File: src/rtl/mul_pkg.sv
// Shared definitions for the shift-add multiplier.
//   mul_state_t       : controller state encoding
//   MUL_DEFAULT_WIDTH : default operand width in bits
package mul_pkg;

    localparam int MUL_DEFAULT_WIDTH = 4;

    typedef enum logic [1:0] {
        IDLE = 2'd0,
        CALC = 2'd1,
        DONE = 2'd2
    } mul_state_t;

endpackage

File: src/rtl/shift_add_multiplier_if.sv
// Operand/product handshake bundle for the shift-add multiplier.
//   in_valid/in_ready           : operand handshake
//   multiplicand/multiplier     : unsigned operands M and Q
//   abort                       : synchronous cancel
//   out_valid/out_ready/product : result handshake, product is 2*WIDTH bits
//   busy                        : block is in CALC or DONE
// master drives operands and consumes the product; slave is the multiplier.
interface shift_add_multiplier_if import mul_pkg::*; #(
    parameter int WIDTH = MUL_DEFAULT_WIDTH
);

    logic                 in_valid;
    logic                 in_ready;
    logic [WIDTH-1:0]     multiplicand;
    logic [WIDTH-1:0]     multiplier;
    logic                 abort;
    logic                 out_valid;
    logic                 out_ready;
    logic [2*WIDTH-1:0]   product;
    logic                 busy;

    modport master (
        output in_valid, multiplicand, multiplier, abort, out_ready,
        input  in_ready, out_valid, product, busy
    );

    modport slave (
        input  in_valid, multiplicand, multiplier, abort, out_ready,
        output in_ready, out_valid, product, busy
    );

endinterface

File: src/rtl/multiplication_datapath.sv
// A/Q/M registers and the shift-add adder of the sequential multiplier.
//   clk, reset_n : clock and asynchronous active-low reset
//   load_i       : latch M and Q, clear A
//   step_i       : one add-then-shift-right step over {A, Q}
//   clear_i      : clear A and Q (abort); M is left as is
//   m_i, q_i     : operands captured on load_i
//   product_o    : {A[WIDTH-1:0], Q}, straight from registers
module multiplication_datapath import mul_pkg::*; #(
    parameter int WIDTH = MUL_DEFAULT_WIDTH
) (
    input  logic                 clk,
    input  logic                 reset_n,
    input  logic                 load_i,
    input  logic                 step_i,
    input  logic                 clear_i,
    input  logic [WIDTH-1:0]     m_i,
    input  logic [WIDTH-1:0]     q_i,
    output logic [2*WIDTH-1:0]   product_o
);

    logic [WIDTH:0]   a_q, a_d;
    logic [WIDTH-1:0] q_q, q_d;
    logic [WIDTH-1:0] m_q, m_d;
    logic [WIDTH:0]   sum;

    always_ff @(posedge clk or negedge reset_n) begin
        if (!reset_n) begin
            a_q <= '0;
            q_q <= '0;
            m_q <= '0;
        end else begin
            a_q <= a_d;
            q_q <= q_d;
            m_q <= m_d;
        end
    end

    always_comb begin
        // A[WIDTH] is always zero after a shift, so adding the full A is the
        // same as adding A[WIDTH-1:0]; the carry lands in sum[WIDTH].
        sum = a_q + (q_q[0] ? {1'b0, m_q} : '0);
        a_d = a_q;
        q_d = q_q;
        m_d = m_q;
        if (clear_i) begin
            a_d = '0;
            q_d = '0;
        end else if (load_i) begin
            a_d = '0;
            q_d = q_i;
            m_d = m_i;
        end else if (step_i) begin
            // {sum, Q} >> 1: sum's LSB moves into the top of Q
            a_d = {1'b0, sum[WIDTH:1]};
            q_d = {sum[0], q_q[WIDTH-1:1]};
        end
    end

    assign product_o = {a_q[WIDTH-1:0], q_q};

endmodule

File: src/rtl/shift_add_multiplier.sv
// Sequential unsigned multiplier: WIDTH shift-add steps per product.
//   clk, reset_n : clock and asynchronous active-low reset
//   bus (slave)  : operand handshake, abort, product handshake, busy
//
//   state | meaning
//   ------+-------------------------------------------------
//   IDLE  | in_ready high, waiting for an operand pair
//   CALC  | one shift-add step per clock, WIDTH steps total
//   DONE  | product valid, waiting for out_ready
module shift_add_multiplier import mul_pkg::*; #(
    parameter int WIDTH = MUL_DEFAULT_WIDTH
) (
    input  logic                   clk,
    input  logic                   reset_n,
    shift_add_multiplier_if.slave  bus
);

    localparam int CNT_W = (WIDTH > 1) ? $clog2(WIDTH) : 1;
    localparam logic [CNT_W-1:0] LAST_STEP = CNT_W'(WIDTH - 1);

    mul_state_t       state_q, state_d;
    logic [CNT_W-1:0] cnt_q, cnt_d;
    logic             out_valid_q, out_valid_d;
    logic             load, step, clear;

    always_ff @(posedge clk or negedge reset_n) begin
        if (!reset_n) begin
            state_q     <= IDLE;
            cnt_q       <= '0;
            out_valid_q <= 1'b0;
        end else begin
            state_q     <= state_d;
            cnt_q       <= cnt_d;
            out_valid_q <= out_valid_d;
        end
    end

    always_comb begin
        state_d     = state_q;
        cnt_d       = cnt_q;
        out_valid_d = out_valid_q;
        load        = 1'b0;
        step        = 1'b0;
        clear       = 1'b0;
        // abort beats both an accept in IDLE and a transfer in DONE
        if (bus.abort) begin
            state_d     = IDLE;
            cnt_d       = '0;
            out_valid_d = 1'b0;
            clear       = 1'b1;
        end else begin
            unique case (state_q)
                IDLE: begin
                    if (bus.in_valid) begin
                        load    = 1'b1;
                        cnt_d   = '0;
                        state_d = CALC;
                    end
                end
                CALC: begin
                    step  = 1'b1;
                    cnt_d = cnt_q + CNT_W'(1);
                    if (cnt_q == LAST_STEP) begin
                        state_d     = DONE;
                        out_valid_d = 1'b1;
                    end
                end
                DONE: begin
                    if (out_valid_q && bus.out_ready) begin
                        out_valid_d = 1'b0;
                        state_d     = IDLE;
                    end
                end
                default: begin
                    state_d     = IDLE;
                    out_valid_d = 1'b0;
                end
            endcase
        end
    end

    assign bus.in_ready  = (state_q == IDLE);
    assign bus.busy      = (state_q != IDLE);
    assign bus.out_valid = out_valid_q;

    multiplication_datapath #(.WIDTH(WIDTH)) u_datapath (
        .clk       (clk),
        .reset_n   (reset_n),
        .load_i    (load),
        .step_i    (step),
        .clear_i   (clear),
        .m_i       (bus.multiplicand),
        .q_i       (bus.multiplier),
        .product_o (bus.product)
    );

endmodule

File: src/flat_wrapper.sv
// flat-port wrapper written by rule: the top's interface ports become plain ports
module shift_add_multiplier_flat import mul_pkg::*;
#(
    parameter int WIDTH = MUL_DEFAULT_WIDTH
)
  (clk, reset_n, bus_in_valid, bus_multiplicand, bus_multiplier, bus_abort, bus_out_ready, bus_in_ready, bus_out_valid, bus_product, bus_busy);
  shift_add_multiplier_if #(.WIDTH(WIDTH)) bus_i ();
  input  logic clk;
  input  logic reset_n;
  input wire logic [$bits(bus_i.in_valid)-1:0] bus_in_valid;
  input wire logic [$bits(bus_i.multiplicand)-1:0] bus_multiplicand;
  input wire logic [$bits(bus_i.multiplier)-1:0] bus_multiplier;
  input wire logic [$bits(bus_i.abort)-1:0] bus_abort;
  input wire logic [$bits(bus_i.out_ready)-1:0] bus_out_ready;
  output wire logic [$bits(bus_i.in_ready)-1:0] bus_in_ready;
  output wire logic [$bits(bus_i.out_valid)-1:0] bus_out_valid;
  output wire logic [$bits(bus_i.product)-1:0] bus_product;
  output wire logic [$bits(bus_i.busy)-1:0] bus_busy;
  assign bus_i.in_valid = bus_in_valid;
  assign bus_i.multiplicand = bus_multiplicand;
  assign bus_i.multiplier = bus_multiplier;
  assign bus_i.abort = bus_abort;
  assign bus_i.out_ready = bus_out_ready;
  assign bus_in_ready = bus_i.in_ready;
  assign bus_out_valid = bus_i.out_valid;
  assign bus_product = bus_i.product;
  assign bus_busy = bus_i.busy;
  shift_add_multiplier #(.WIDTH(WIDTH)) u_core (.clk(clk), .reset_n(reset_n), .bus(bus_i));
endmodule
File: config.mk
export PLATFORM = asap7
export DESIGN_NAME = shift_add_multiplier_flat
export DESIGN_NICKNAME = d
export VERILOG_FILES = /design/src/rtl/mul_pkg.sv /design/src/rtl/shift_add_multiplier_if.sv /design/src/rtl/multiplication_datapath.sv /design/src/rtl/shift_add_multiplier.sv /design/src/flat_wrapper.sv
export SDC_FILE = /design/constraint.sdc
export NUM_CORES = 1
export LEC_CHECK = 0
export BUFFER_PORTS_ARGS = -buffer_cell BUFx2_ASAP7_75t_R
export CAP_MARGIN = 20
export CORE_MARGIN = 3
export CORE_UTILIZATION = 50
export CORNER = BC
export DETAILED_ROUTE_END_ITERATION = 10
export GPL_TIMING_DRIVEN = 1
export PLACE_DENSITY = 0.84
export SETUP_SLACK_MARGIN = 10.0
export SKIP_CTS_REPAIR_TIMING = 1
export SYNTH_ARGS = -nofsm -noshare
export SYNTH_HDL_FRONTEND = slang
export SYNTH_SLANG_ARGS = --single-unit
export TNS_END_PERCENT = 50
File: constraint.sdc
# times in ps, capacitances in fF
create_clock -name clk -period 190 [get_ports clk]
set_clock_uncertainty 5 [all_clocks]
set_input_delay 47.5 -clock clk [delete_from_list [all_inputs] [get_ports clk]]
set_output_delay 47.5 -clock clk [all_outputs]
set_load 5 [all_outputs]
==> results of run 1 <==
[worst max-delay path by stage]
stage | to | cells after the start
after global placement | u_core.u_datapath.a_q[1] | 6
final | u_core.u_datapath.a_q[1] | 6
after detailed placement | u_core.u_datapath.a_q[1] | 6
after floorplan | u_core.u_datapath.a_q[1] | 7
after global routing | u_core.u_datapath.a_q[1] | 6
after CTS | bus_in_ready | 3
[worst max-delay path, cell delays in order (launching register included)]
cell	delay (ps)
DFFASRHQNx1	52
OR3x1	30
FAx1	24
XNOR2x2	30
OR3x1	23
AOI21x1	8
AO21x1	13
[registers in the layout, summed over array words and instances (netlist names)]
register,count
u_core.cnt_q,2
u_core.u_datapath.q_q,4
u_core.u_datapath.m_q,4
u_core.u_datapath.a_q,4
u_core.state_q,2
u_core.bus.out_valid,1
[cell usage after synthesis, drive strengths merged]
library cell / number / share of area
NOR2: 6 / 0.032
XNOR2: 3 / 0.031
OR2: 2 / 0.016
AOI22: 2 / 0.018
NAND3: 1 / 0.0097
TIEHI: 1 / 0.0027
OA22: 2 / 0.018
AND4: 6 / 0.037
FA: 1 / 0.012
INV: 18 / 0.050
OR4: 2 / 0.012
BUF: 7 / 0.051
OA211: 2 / 0.014
OA21: 7 / 0.043
OA31: 1 / 0.013
AND2: 6 / 0.032
OA33: 1 / 0.0088
AO21: 7 / 0.037
OR3: 6 / 0.032
AND3: 2 / 0.018
DFFASRHQN: 17 / 0.39
OAI22: 2 / 0.018
AOI211: 3 / 0.032
AOI21: 2 / 0.014
OAI21: 4 / 0.028
NAND2: 2 / 0.014
AO22: 2 / 0.016
[per-layer routing]
metal  part of all wire  up-vias  wire (um)
M3                 0.48       64        176
M2                 0.31      700        115
M6                    0        0          0
M1                    -      490          -
M5                0.087        0         32
M4                 0.11       20         42
M7                    0        -          0
[power by group]
part,switching [mW],total [mW],internal [mW],leakage (nW)
sequential,0.0199,0.138,0.118,1.81
clock,0.0426,0.0708,0.0282,0.174
combinational,0.0796,0.159,0.0796,10.7
[placed cells by master, fill, tap and decap left out, types with 2 or more instances in the layout]
cell type    instances
AND2x2               6
AND4x1               6
AO21x1               7
AO22x1               2
AOI211x1             3
AOI21x1              2
AOI22x1              2
BUFx2               21
BUFx3               23
BUFx6f               6
DFFASRHQNx1         17
INVx1               16
NOR2x1               6
OA211x2              2
OA21x2               7
OA22x2               2
OAI21x1              4
OAI22x1              2
OR3x1                5
OR4x1                2
TIEHIx1             17
XNOR2x1              2
[final cells by class]
| cell class | instances | share of cell area |
|---|---|---|
| well taps | 40 | 0.0531 |
| flip-flops and latches | 17 | 0.293 |
| inverters | 18 | 0.0385 |
| clock buffers | 4 | 0.0133 |
| repair buffers | 46 | 0.188 |
| multi-input cells | 72 | 0.380 |
| tie cells | 17 | 0.0338 |
[cell families (layout without fill, tap and decap cells)]
logic type | count (synthesis) | in the layout | share of synthesized area
flip-flops | 17 | 17 | 0.390
AO/OA/AOI/OAI | 35 | 35 | 0.260
other | 1 | 17 | 0.00265
AND/OR/NAND/NOR | 33 | 33 | 0.202
buffers and inverters | 25 | 68 | 0.102
adder cells (fa/ha/maj) | 1 | 1 | 0.0124
XOR/XNOR | 3 | 3 | 0.0309
[per-stage QoR]
step | total power, mW | utilization | TNS, ps | cells
after floorplan | 0.247 | - | -7.32 | 131
after global placement | 0.281 | 0.664 | 0 | 200
after detailed placement | 0.282 | 0.664 | -3.02 | 200
after CTS | 0.352 | 0.674 | -27.5 | 204
after global routing | 0.381 | 0.718 | -10.5 | 214
final | 0.368 | 0.718 | -6.59 | 214
==> impl_results.md, run 1 <==
* Final hold violation count at 0
* Skew-Pair Late Insertion Delay at between 30 and 40 ps
* Crit Reg-Reg Endpoint: u_core.u_datapath.a_q[1]
* Worst EP arrival at 215 ps
* GR peak layer: M3
* Nets at 189
* Setup slack at placement at -3.02 ps
* Startpoint types: flip-flop
* Final setup fails at 1
* WS Path Type: reg -> reg
* Mapped Cells at 115
* IO Pins at 24
* Power density cells at 16700 mW/mm^2
* Antenna diodes at 0
* Worst R2R Start: u_core.u_datapath.q_q[0]
* FF/Latch Area at 6.44 sq um
* Register area share after synthesis at 0.390
* Area Growth Syn to Fin at 33.1%
* Worst slew margin at 0.830
* Reg clk slew, reported paths at around 23 ps
* Period utilization at 1.03
* Placeable Area at roughly 31 sq um
* WHS at 12.5 ps
* GR Util M3 at 0.0610
* Post-route cell area at 22.0 sq um
* Largest net degree at the start of global routing at 18
* Violated checks: negative setup slack
* Mapped Area at 16.5 sq um
* Leakage at 12.7 nW
* Endpoint class of the critical path: flip-flop
* Die W at 11.7 um
* Worst Path Required at 208 ps
* Pre-antenna DRT Iters at 2
* Post-DP HPWL at slightly below 300 um
* GPL Wtd Cong at 0.481
* Initial Util at 0.539
* R2R depth at 6
* Max Fclk at 5090 MHz
* GR Layer Usage M2 at 0.0574
* RSZ-0062 raised after global routing: yes
* Port buffer count at 23
* Final setup margin at -6.59 ps
* Total gr overflow at 0
* Fin. max-slew vios at 0
* Rows at 20
* Die area at 138 sq um
* H-tree Lvls at 1
* CTS tree: done
* Routed Antenna Nets at 0
* Fillers at 170
* Post-route minimum period at 197 ps
* Synth warnings at 1
* Root buffer cell: BUFx2
* Routed vias at 1274
* Yosys reg bits at 17
* Vias in the first global route at 1202
* VDD IR max at a little under 0.009 V
* Global-route wire length before repair at about 570 um
* Total wire length at 367 um
* Avg Cell Area, Syn at 0.144 sq um
* CTS Buf Count at 3
* Status: complete, but fails checks
* Die Y at 11.7 um
* Multi-input gate area in the final layout at 8.35 sq um
* Remaining DRCs at 0
* Worst Path Max Fanout at 4
* Max Cap Violations at 0
* Share of layout cells above drive strength 1 at 0.443
* Post-place instance area at 20.3 sq um
* Sink Count at 17
* GRT Overall Usage at 0.0315
* Yosys cell types at 36
* 1st-iter DRT viols at 26
* Least-Margin Pin Slew at between 50 and 60 ps
* DR WL/cell at 1.71 um
* Clock buffer depth at 2
* Crit. Startpoint: u_core.u_datapath.q_q[0]
* Flop-to-flop setup slack at -7 ps
* Worst Hold Class: in -> async
* Vias per inst at 5.95
* M4 usage at 0.0179
Note: power is estimated with default switching activity, not from simulation.
==> inputs of run 2 (changes only) <==
--- a/config.mk
+++ b/config.mk
@@ -8,11 +8,11 @@
 export BUFFER_PORTS_ARGS = -buffer_cell BUFx2_ASAP7_75t_R
 export CAP_MARGIN = 20
 export CORE_MARGIN = 3
-export CORE_UTILIZATION = 50
+export CORE_UTILIZATION = 55
 export CORNER = BC
 export DETAILED_ROUTE_END_ITERATION = 10
 export GPL_TIMING_DRIVEN = 1
-export PLACE_DENSITY = 0.84
+export PLACE_DENSITY = 0.87
 export SETUP_SLACK_MARGIN = 10.0
 export SKIP_CTS_REPAIR_TIMING = 1
 export SYNTH_ARGS = -nofsm -noshare
==> constraint.sdc (replaced) <==
# times in ps, capacitances in fF
create_clock -name clk -period 250 [get_ports clk]
set_clock_uncertainty 5 [all_clocks]
set_input_delay 62.5 -clock clk [delete_from_list [all_inputs] [get_ports clk]]
set_output_delay 62.5 -clock clk [all_outputs]
set_load 5 [all_outputs]
==> run 2 against run 1 <==
  * The run now ends clean
  * Utilization shrank 0.66 points
  * Worst setup slack gained 41 ps
  * Non-clock buffer count shrank 20
  * Worst hold slack gained 16 ps
  * Final area shrank 10%
  * Combinational power shrank 41%
  * Largest cell class unchanged
  * Largest power group is now sequential cells
==> impl_results.md, run 2 (synthesis gave the netlist of run 1 again) <==
* Post-DP HPWL at 281 um
* Vias in the first global route at 1188
* Worst Path Required at between 150 and 200 ps
* Total gr overflow at 0
* Root buffer cell: BUFx2
* H-tree Lvls at 1
* VDD IR max at 0.00576 V
* Placeable Area at 27.7 sq um
* Routed Antenna Nets at 0
* Largest net degree at the start of global routing at 18
* Worst Hold Class: in -> async
* Most frequent cells in the layout: 27 x BUFx2, 17 x INVx1, 17 x DFFASRHQNx1, 17 x TIEHIx1
* Reg clk slew, reported paths at between 20 and 25 ps
* IO Pins at 24
* Remaining DRCs at 0
* Area Growth Syn to Fin at 19.3%
* Leakage at 9.51 nW
* Die area at 132 sq um
* WS Path Type: reg -> out
* Worst Path Max Fanout at 6
* Max Cap Violations at 0
* Final setup margin at 34.7 ps
* Crit Reg-Reg Endpoint: u_core.u_datapath.a_q[1]
* Finished Layout Cells at around 190
* CTS tree: done
* Port buffer count at 23
* Pre-antenna DRT Iters at 6
* Routed vias at approximately 1200
* Least-Margin Pin Slew at between 60 and 70 ps
* 1st-iter DRT viols at 14
* Antenna diodes at 0
* Worst EP arrival at 148 ps
* Sink Count at 17
* DR WL/cell at between 1.5 and 2 um
* Inst Count DP at 188
* Fin. max-slew vios at 0
* Clock buffer depth at 2
* Final setup TNS at 0 ps
* Status: completed
* Skew-Pair Late Insertion Delay at about 32 ps
* WHS at around 28 ps
* Worst R2R Start: u_core.u_datapath.a_q[0]
* Rows at 19
* Post-route minimum period at about 220 ps
* Final hold violation count at 0
* Initial Util at 0.596
* Setup slack at placement at just over 40 ps
* GPL Wtd Cong at 0.483
* Power density cells at 13000 mW/mm^2
* Die W at 11.5 um
* R2R depth at 6
* Share of layout cells above drive strength 1 at 0.357
* Period utilization at 0.861
* Max Fclk at 4640 MHz
* Vias per inst at 6.10
* Tot Pwr at 0.256 mW
* Final setup fails at 0
* Nets at approximately 170
* Total wire length at 341 um
* Worst slew margin at 0.802
* Global-route wire length before repair at approximately 550 um
* Largest regs: u_core.u_datapath.a_q (4), u_core.u_datapath.m_q (4), u_core.u_datapath.q_q (4)
* Most common cell after layout, fill and taps aside: BUFx2
* Die Y at 11.5 um
* RSZ-0062 raised after global routing: no
* CTS Buf Count at 3
* Flop-to-flop setup slack at 38 ps
* Startpoint types: flip-flop
* Endpoint class of the critical path: output port
* GRT Overall Usage at 0.0313
## run 2: worst max-delay path by stage
| stage | start | to | slack [ps] | depth (start not counted) |
|---|---|---|---|---|
| 6_report | u_core.state_q[0] | bus_in_ready | 35 | 3 |
| 2_1_floorplan | u_core.u_datapath.m_q[0] | u_core.u_datapath.a_q[1] | 51 | 7 |
| 4_1_cts | u_core.state_q[0] | bus_in_ready | 37 | 3 |
| 3_3_place_gp | u_core.u_datapath.m_q[0] | u_core.u_datapath.a_q[1] | 44 | 6 |
| 3_5_place_dp | u_core.u_datapath.m_q[0] | u_core.u_datapath.a_q[1] | 40 | 6 |
| 5_1_grt | u_core.state_q[0] | bus_in_ready | 32 | 3 |
## run 2: metrics by stage
| stage | utilization | cell area, sq um |
|---|---|---|
| after floorplan | - | 17.2 |
| after global placement | 0.701 | 19.4 |
| after detailed placement | 0.701 | 19.4 |
| after CTS | 0.711 | 19.7 |
| after global routing | 0.711 | 19.7 |
| final | 0.711 | 19.7 |
## run 2: report_power, final
part	total [mW]	leakage (nW)	internal (mW)	switching, mW
Sequential	0.109	1.81	0.0895	0.0197
Combinational	0.0931	7.53	0.0418	0.0513
Clock	0.0532	0.174	0.0214	0.0318
Total	0.256	9.51	0.153	0.103
## run 2: final cells by class
type	instances	area, sq um
multi-input cells	72	8.34
tie cells	17	0.744
well taps	38	1.11
repair buffers	26	1.94
clock buffers	4	0.292
fillers	141	8.00
inverters	18	0.831
flip-flops and latches	17	6.44
## run 2: critical path, stage by stage, from the launching register on
cell	delay, ps
DFFASRHQNx1	63
NAND2x2	23
INVx4	7
BUFx2	20
## run 2: per-layer routing
metal / vias up / GRT usage / wire length, um
M1: 452 / - / -
M2: 626 / 0.0565 / 102
M3: 72 / 0.0627 / 170
M4: 21 / 0.0181 / 41
M5: 0 / 0.0159 / 26
M6: 0 / 0 / 0
M7: - / 0 / 0
==> inputs of run 3 (changes only) <==
--- a/config.mk
+++ b/config.mk
@@ -8,11 +8,11 @@
 export BUFFER_PORTS_ARGS = -buffer_cell BUFx2_ASAP7_75t_R
 export CAP_MARGIN = 20
 export CORE_MARGIN = 3
-export CORE_UTILIZATION = 55
+export CORE_UTILIZATION = 45
 export CORNER = BC
 export DETAILED_ROUTE_END_ITERATION = 10
 export GPL_TIMING_DRIVEN = 1
-export PLACE_DENSITY = 0.87
+export PLACE_DENSITY = 0.75
 export SETUP_SLACK_MARGIN = 10.0
 export SKIP_CTS_REPAIR_TIMING = 1
 export SYNTH_ARGS = -nofsm -noshare
==> run 3 against run 2 <==
  * Worst hold slack worse by 0.19 ps
  * Count of clock-buffer cells in the layout unchanged
  * Sequential power about the same
  * Non-clock buffer count unchanged
  * Sequential share of layout area down 0.19 points
  * Sequential cell count unchanged
  * First-iteration DRC count up 86%
  * Clock power down 0.9%
  * Largest power group unchanged
  * Highest routed layer unchanged
==> impl_results.md, run 3 (synthesis gave the netlist of run 1 again) <==
* Status: completed
* Vias in the first global route at 1197
* Max Fclk at 4710 MHz
* Sink Count at 17
* IO Pins at 24
* GRT Overall Usage at 0.0297
* Total gr overflow at 0
* Max Cap Violations at 0
* Vias per inst at 5.95
* Least-Margin Pin Slew at 64.1 ps
* Worst EP arrival at 145 ps
* Area Growth Syn to Fin at 20.0%
* Die Y at 12.1 um
* Pre-antenna DRT Iters at 3
* Post-route minimum period at 212 ps
* Most common cell after layout, fill and taps aside: BUFx2
* Multi-input gate area in the final layout at 8.34 sq um
* Power density cells at 12800 mW/mm^2
* Worst Path Max Fanout at 6
* Final hold violation count at 0
* Routed vias at 1166
* Fin. max-slew vios at 0
* Final setup fails at 0
* CTS tree: done
* GPL Wtd Cong at approximately 0.47
* Final setup margin at 37.5 ps
* Skew-Pair Late Insertion Delay at 33 ps
* Root buffer cell: BUFx2
* Total wire length at 345 um
* Endpoint class of the critical path: output port
* Nets at 169
* Setup slack at placement at about 41 ps
* Fillers at between 150 and 200
* FF/Latch Area at 6.44 sq um
* VDD IR max at 0.00277 V
* 1st-iter DRT viols at 26
* Global-route wire length before repair at 568 um
* CTS Buf Count at 3
* Share of layout cells above drive strength 1 at 0.357
* Period utilization at 0.850
* Worst Path Required at between 150 and 200 ps
* Reg clk slew, reported paths at 21 ps
* Post-DP HPWL at 283 um
* Worst Hold Class: in -> async
* Largest regs: u_core.u_datapath.a_q (4), u_core.u_datapath.m_q (4), u_core.u_datapath.q_q (4)
* Worst slew margin at 0.800
* WS Path Type: reg -> out
* Port buffer count at 23
* Antenna diodes at 0
* Clock buffer depth at 2
* Rows at 21
* Remaining DRCs at 0
* Die W at 12.1 um
* RSZ-0062 raised after global routing: no
* Most frequent cells in the layout: 27 x BUFx2, 17 x INVx1, 17 x DFFASRHQNx1, 17 x TIEHIx1
* Startpoint types: flip-flop
* Final setup TNS at 0 ps
* Placeable Area at 34.0 sq um
* Routed Antenna Nets at 0
* H-tree Lvls at 1
* Leakage at 9.51 nW
* DR WL/cell at 1.76 um
* Largest net degree at the start of global routing at 18
* Die area at 145 sq um
* Initial Util at 0.486
==> run 3: cell counts in the layout (fill, tap and decap cells not counted) <==
Identical to the previous run, type by type.
==> run 3: per-stage QoR <==
stage | power [mW] | instances | instance area [sq um] | utilization | hold slack, ps
4_1_cts | 0.256 | 196 | 19.8 | 0.583 | 28.9
3_5_place_dp | 0.205 | 192 | 19.5 | 0.574 | 46.3
6_report | 0.254 | 196 | 19.8 | 0.583 | 27.9
2_1_floorplan | 0.188 | 131 | 17.2 | - | 40.6
5_1_grt | 0.266 | 196 | 19.8 | 0.583 | 26.3
3_3_place_gp | 0.203 | 192 | 19.5 | 0.574 | 44.5
==> run 3: final timing paths <==
path / slack (ps) / depth (start not counted) / endpoint / from
worst max-delay path: 38 / 3 / bus_in_ready / u_core.state_q[0]
worst min-delay path: 28 / 1 / u_core.u_datapath.m_q[3] / reset_n
worst max register to register: 39 / 6 / u_core.u_datapath.a_q[1] / u_core.u_datapath.m_q[0]
worst min register to register: 46 / 1 / u_core.u_datapath.a_q[3] / u_core.u_datapath.a_q[3]
max in group asynchronous: 199 / 1 / u_core.u_datapath.q_q[3] / reset_n
min in group clk: 35 / 2 / u_core.u_datapath.m_q[2] / bus_multiplicand[2]
==> run 3: worst max-delay path, cell delays in order (launching register included) <==
cell and delay [ps]:
DFFASRHQNx1 62, NAND2x2 23, INVx4 7, BUFx2 19
==> run 3: area by class of cell <==
| cell class | count | share of cell area |
|---|---|---|
| clock buffers | 4 | 0.0147 |
| multi-input cells | 72 | 0.421 |
| tie cells | 17 | 0.0375 |
| well taps | 42 | 0.0618 |
| repair buffers | 26 | 0.0979 |
| flip-flops and latches | 17 | 0.325 |
| inverters | 18 | 0.0419 |
==> run 3: routing by layer <==
layer  routed length [um]  vias to the layer above  track usage
M7                      0                        -            0
M4                     39                       20       0.0178
M2                    111                      629       0.0547
M5                     29                        0       0.0159
M1                      -                      451            -
M3                    165                       66       0.0574
M6                      0                        0            0
==> run 3: power breakdown <==
group	internal [mW]	total (mW)	switching [mW]
registers	0.0896	0.109	0.0196
clock network	0.0214	0.0527	0.0313
logic	0.0418	0.0925	0.0507
total	0.153	0.254	0.102
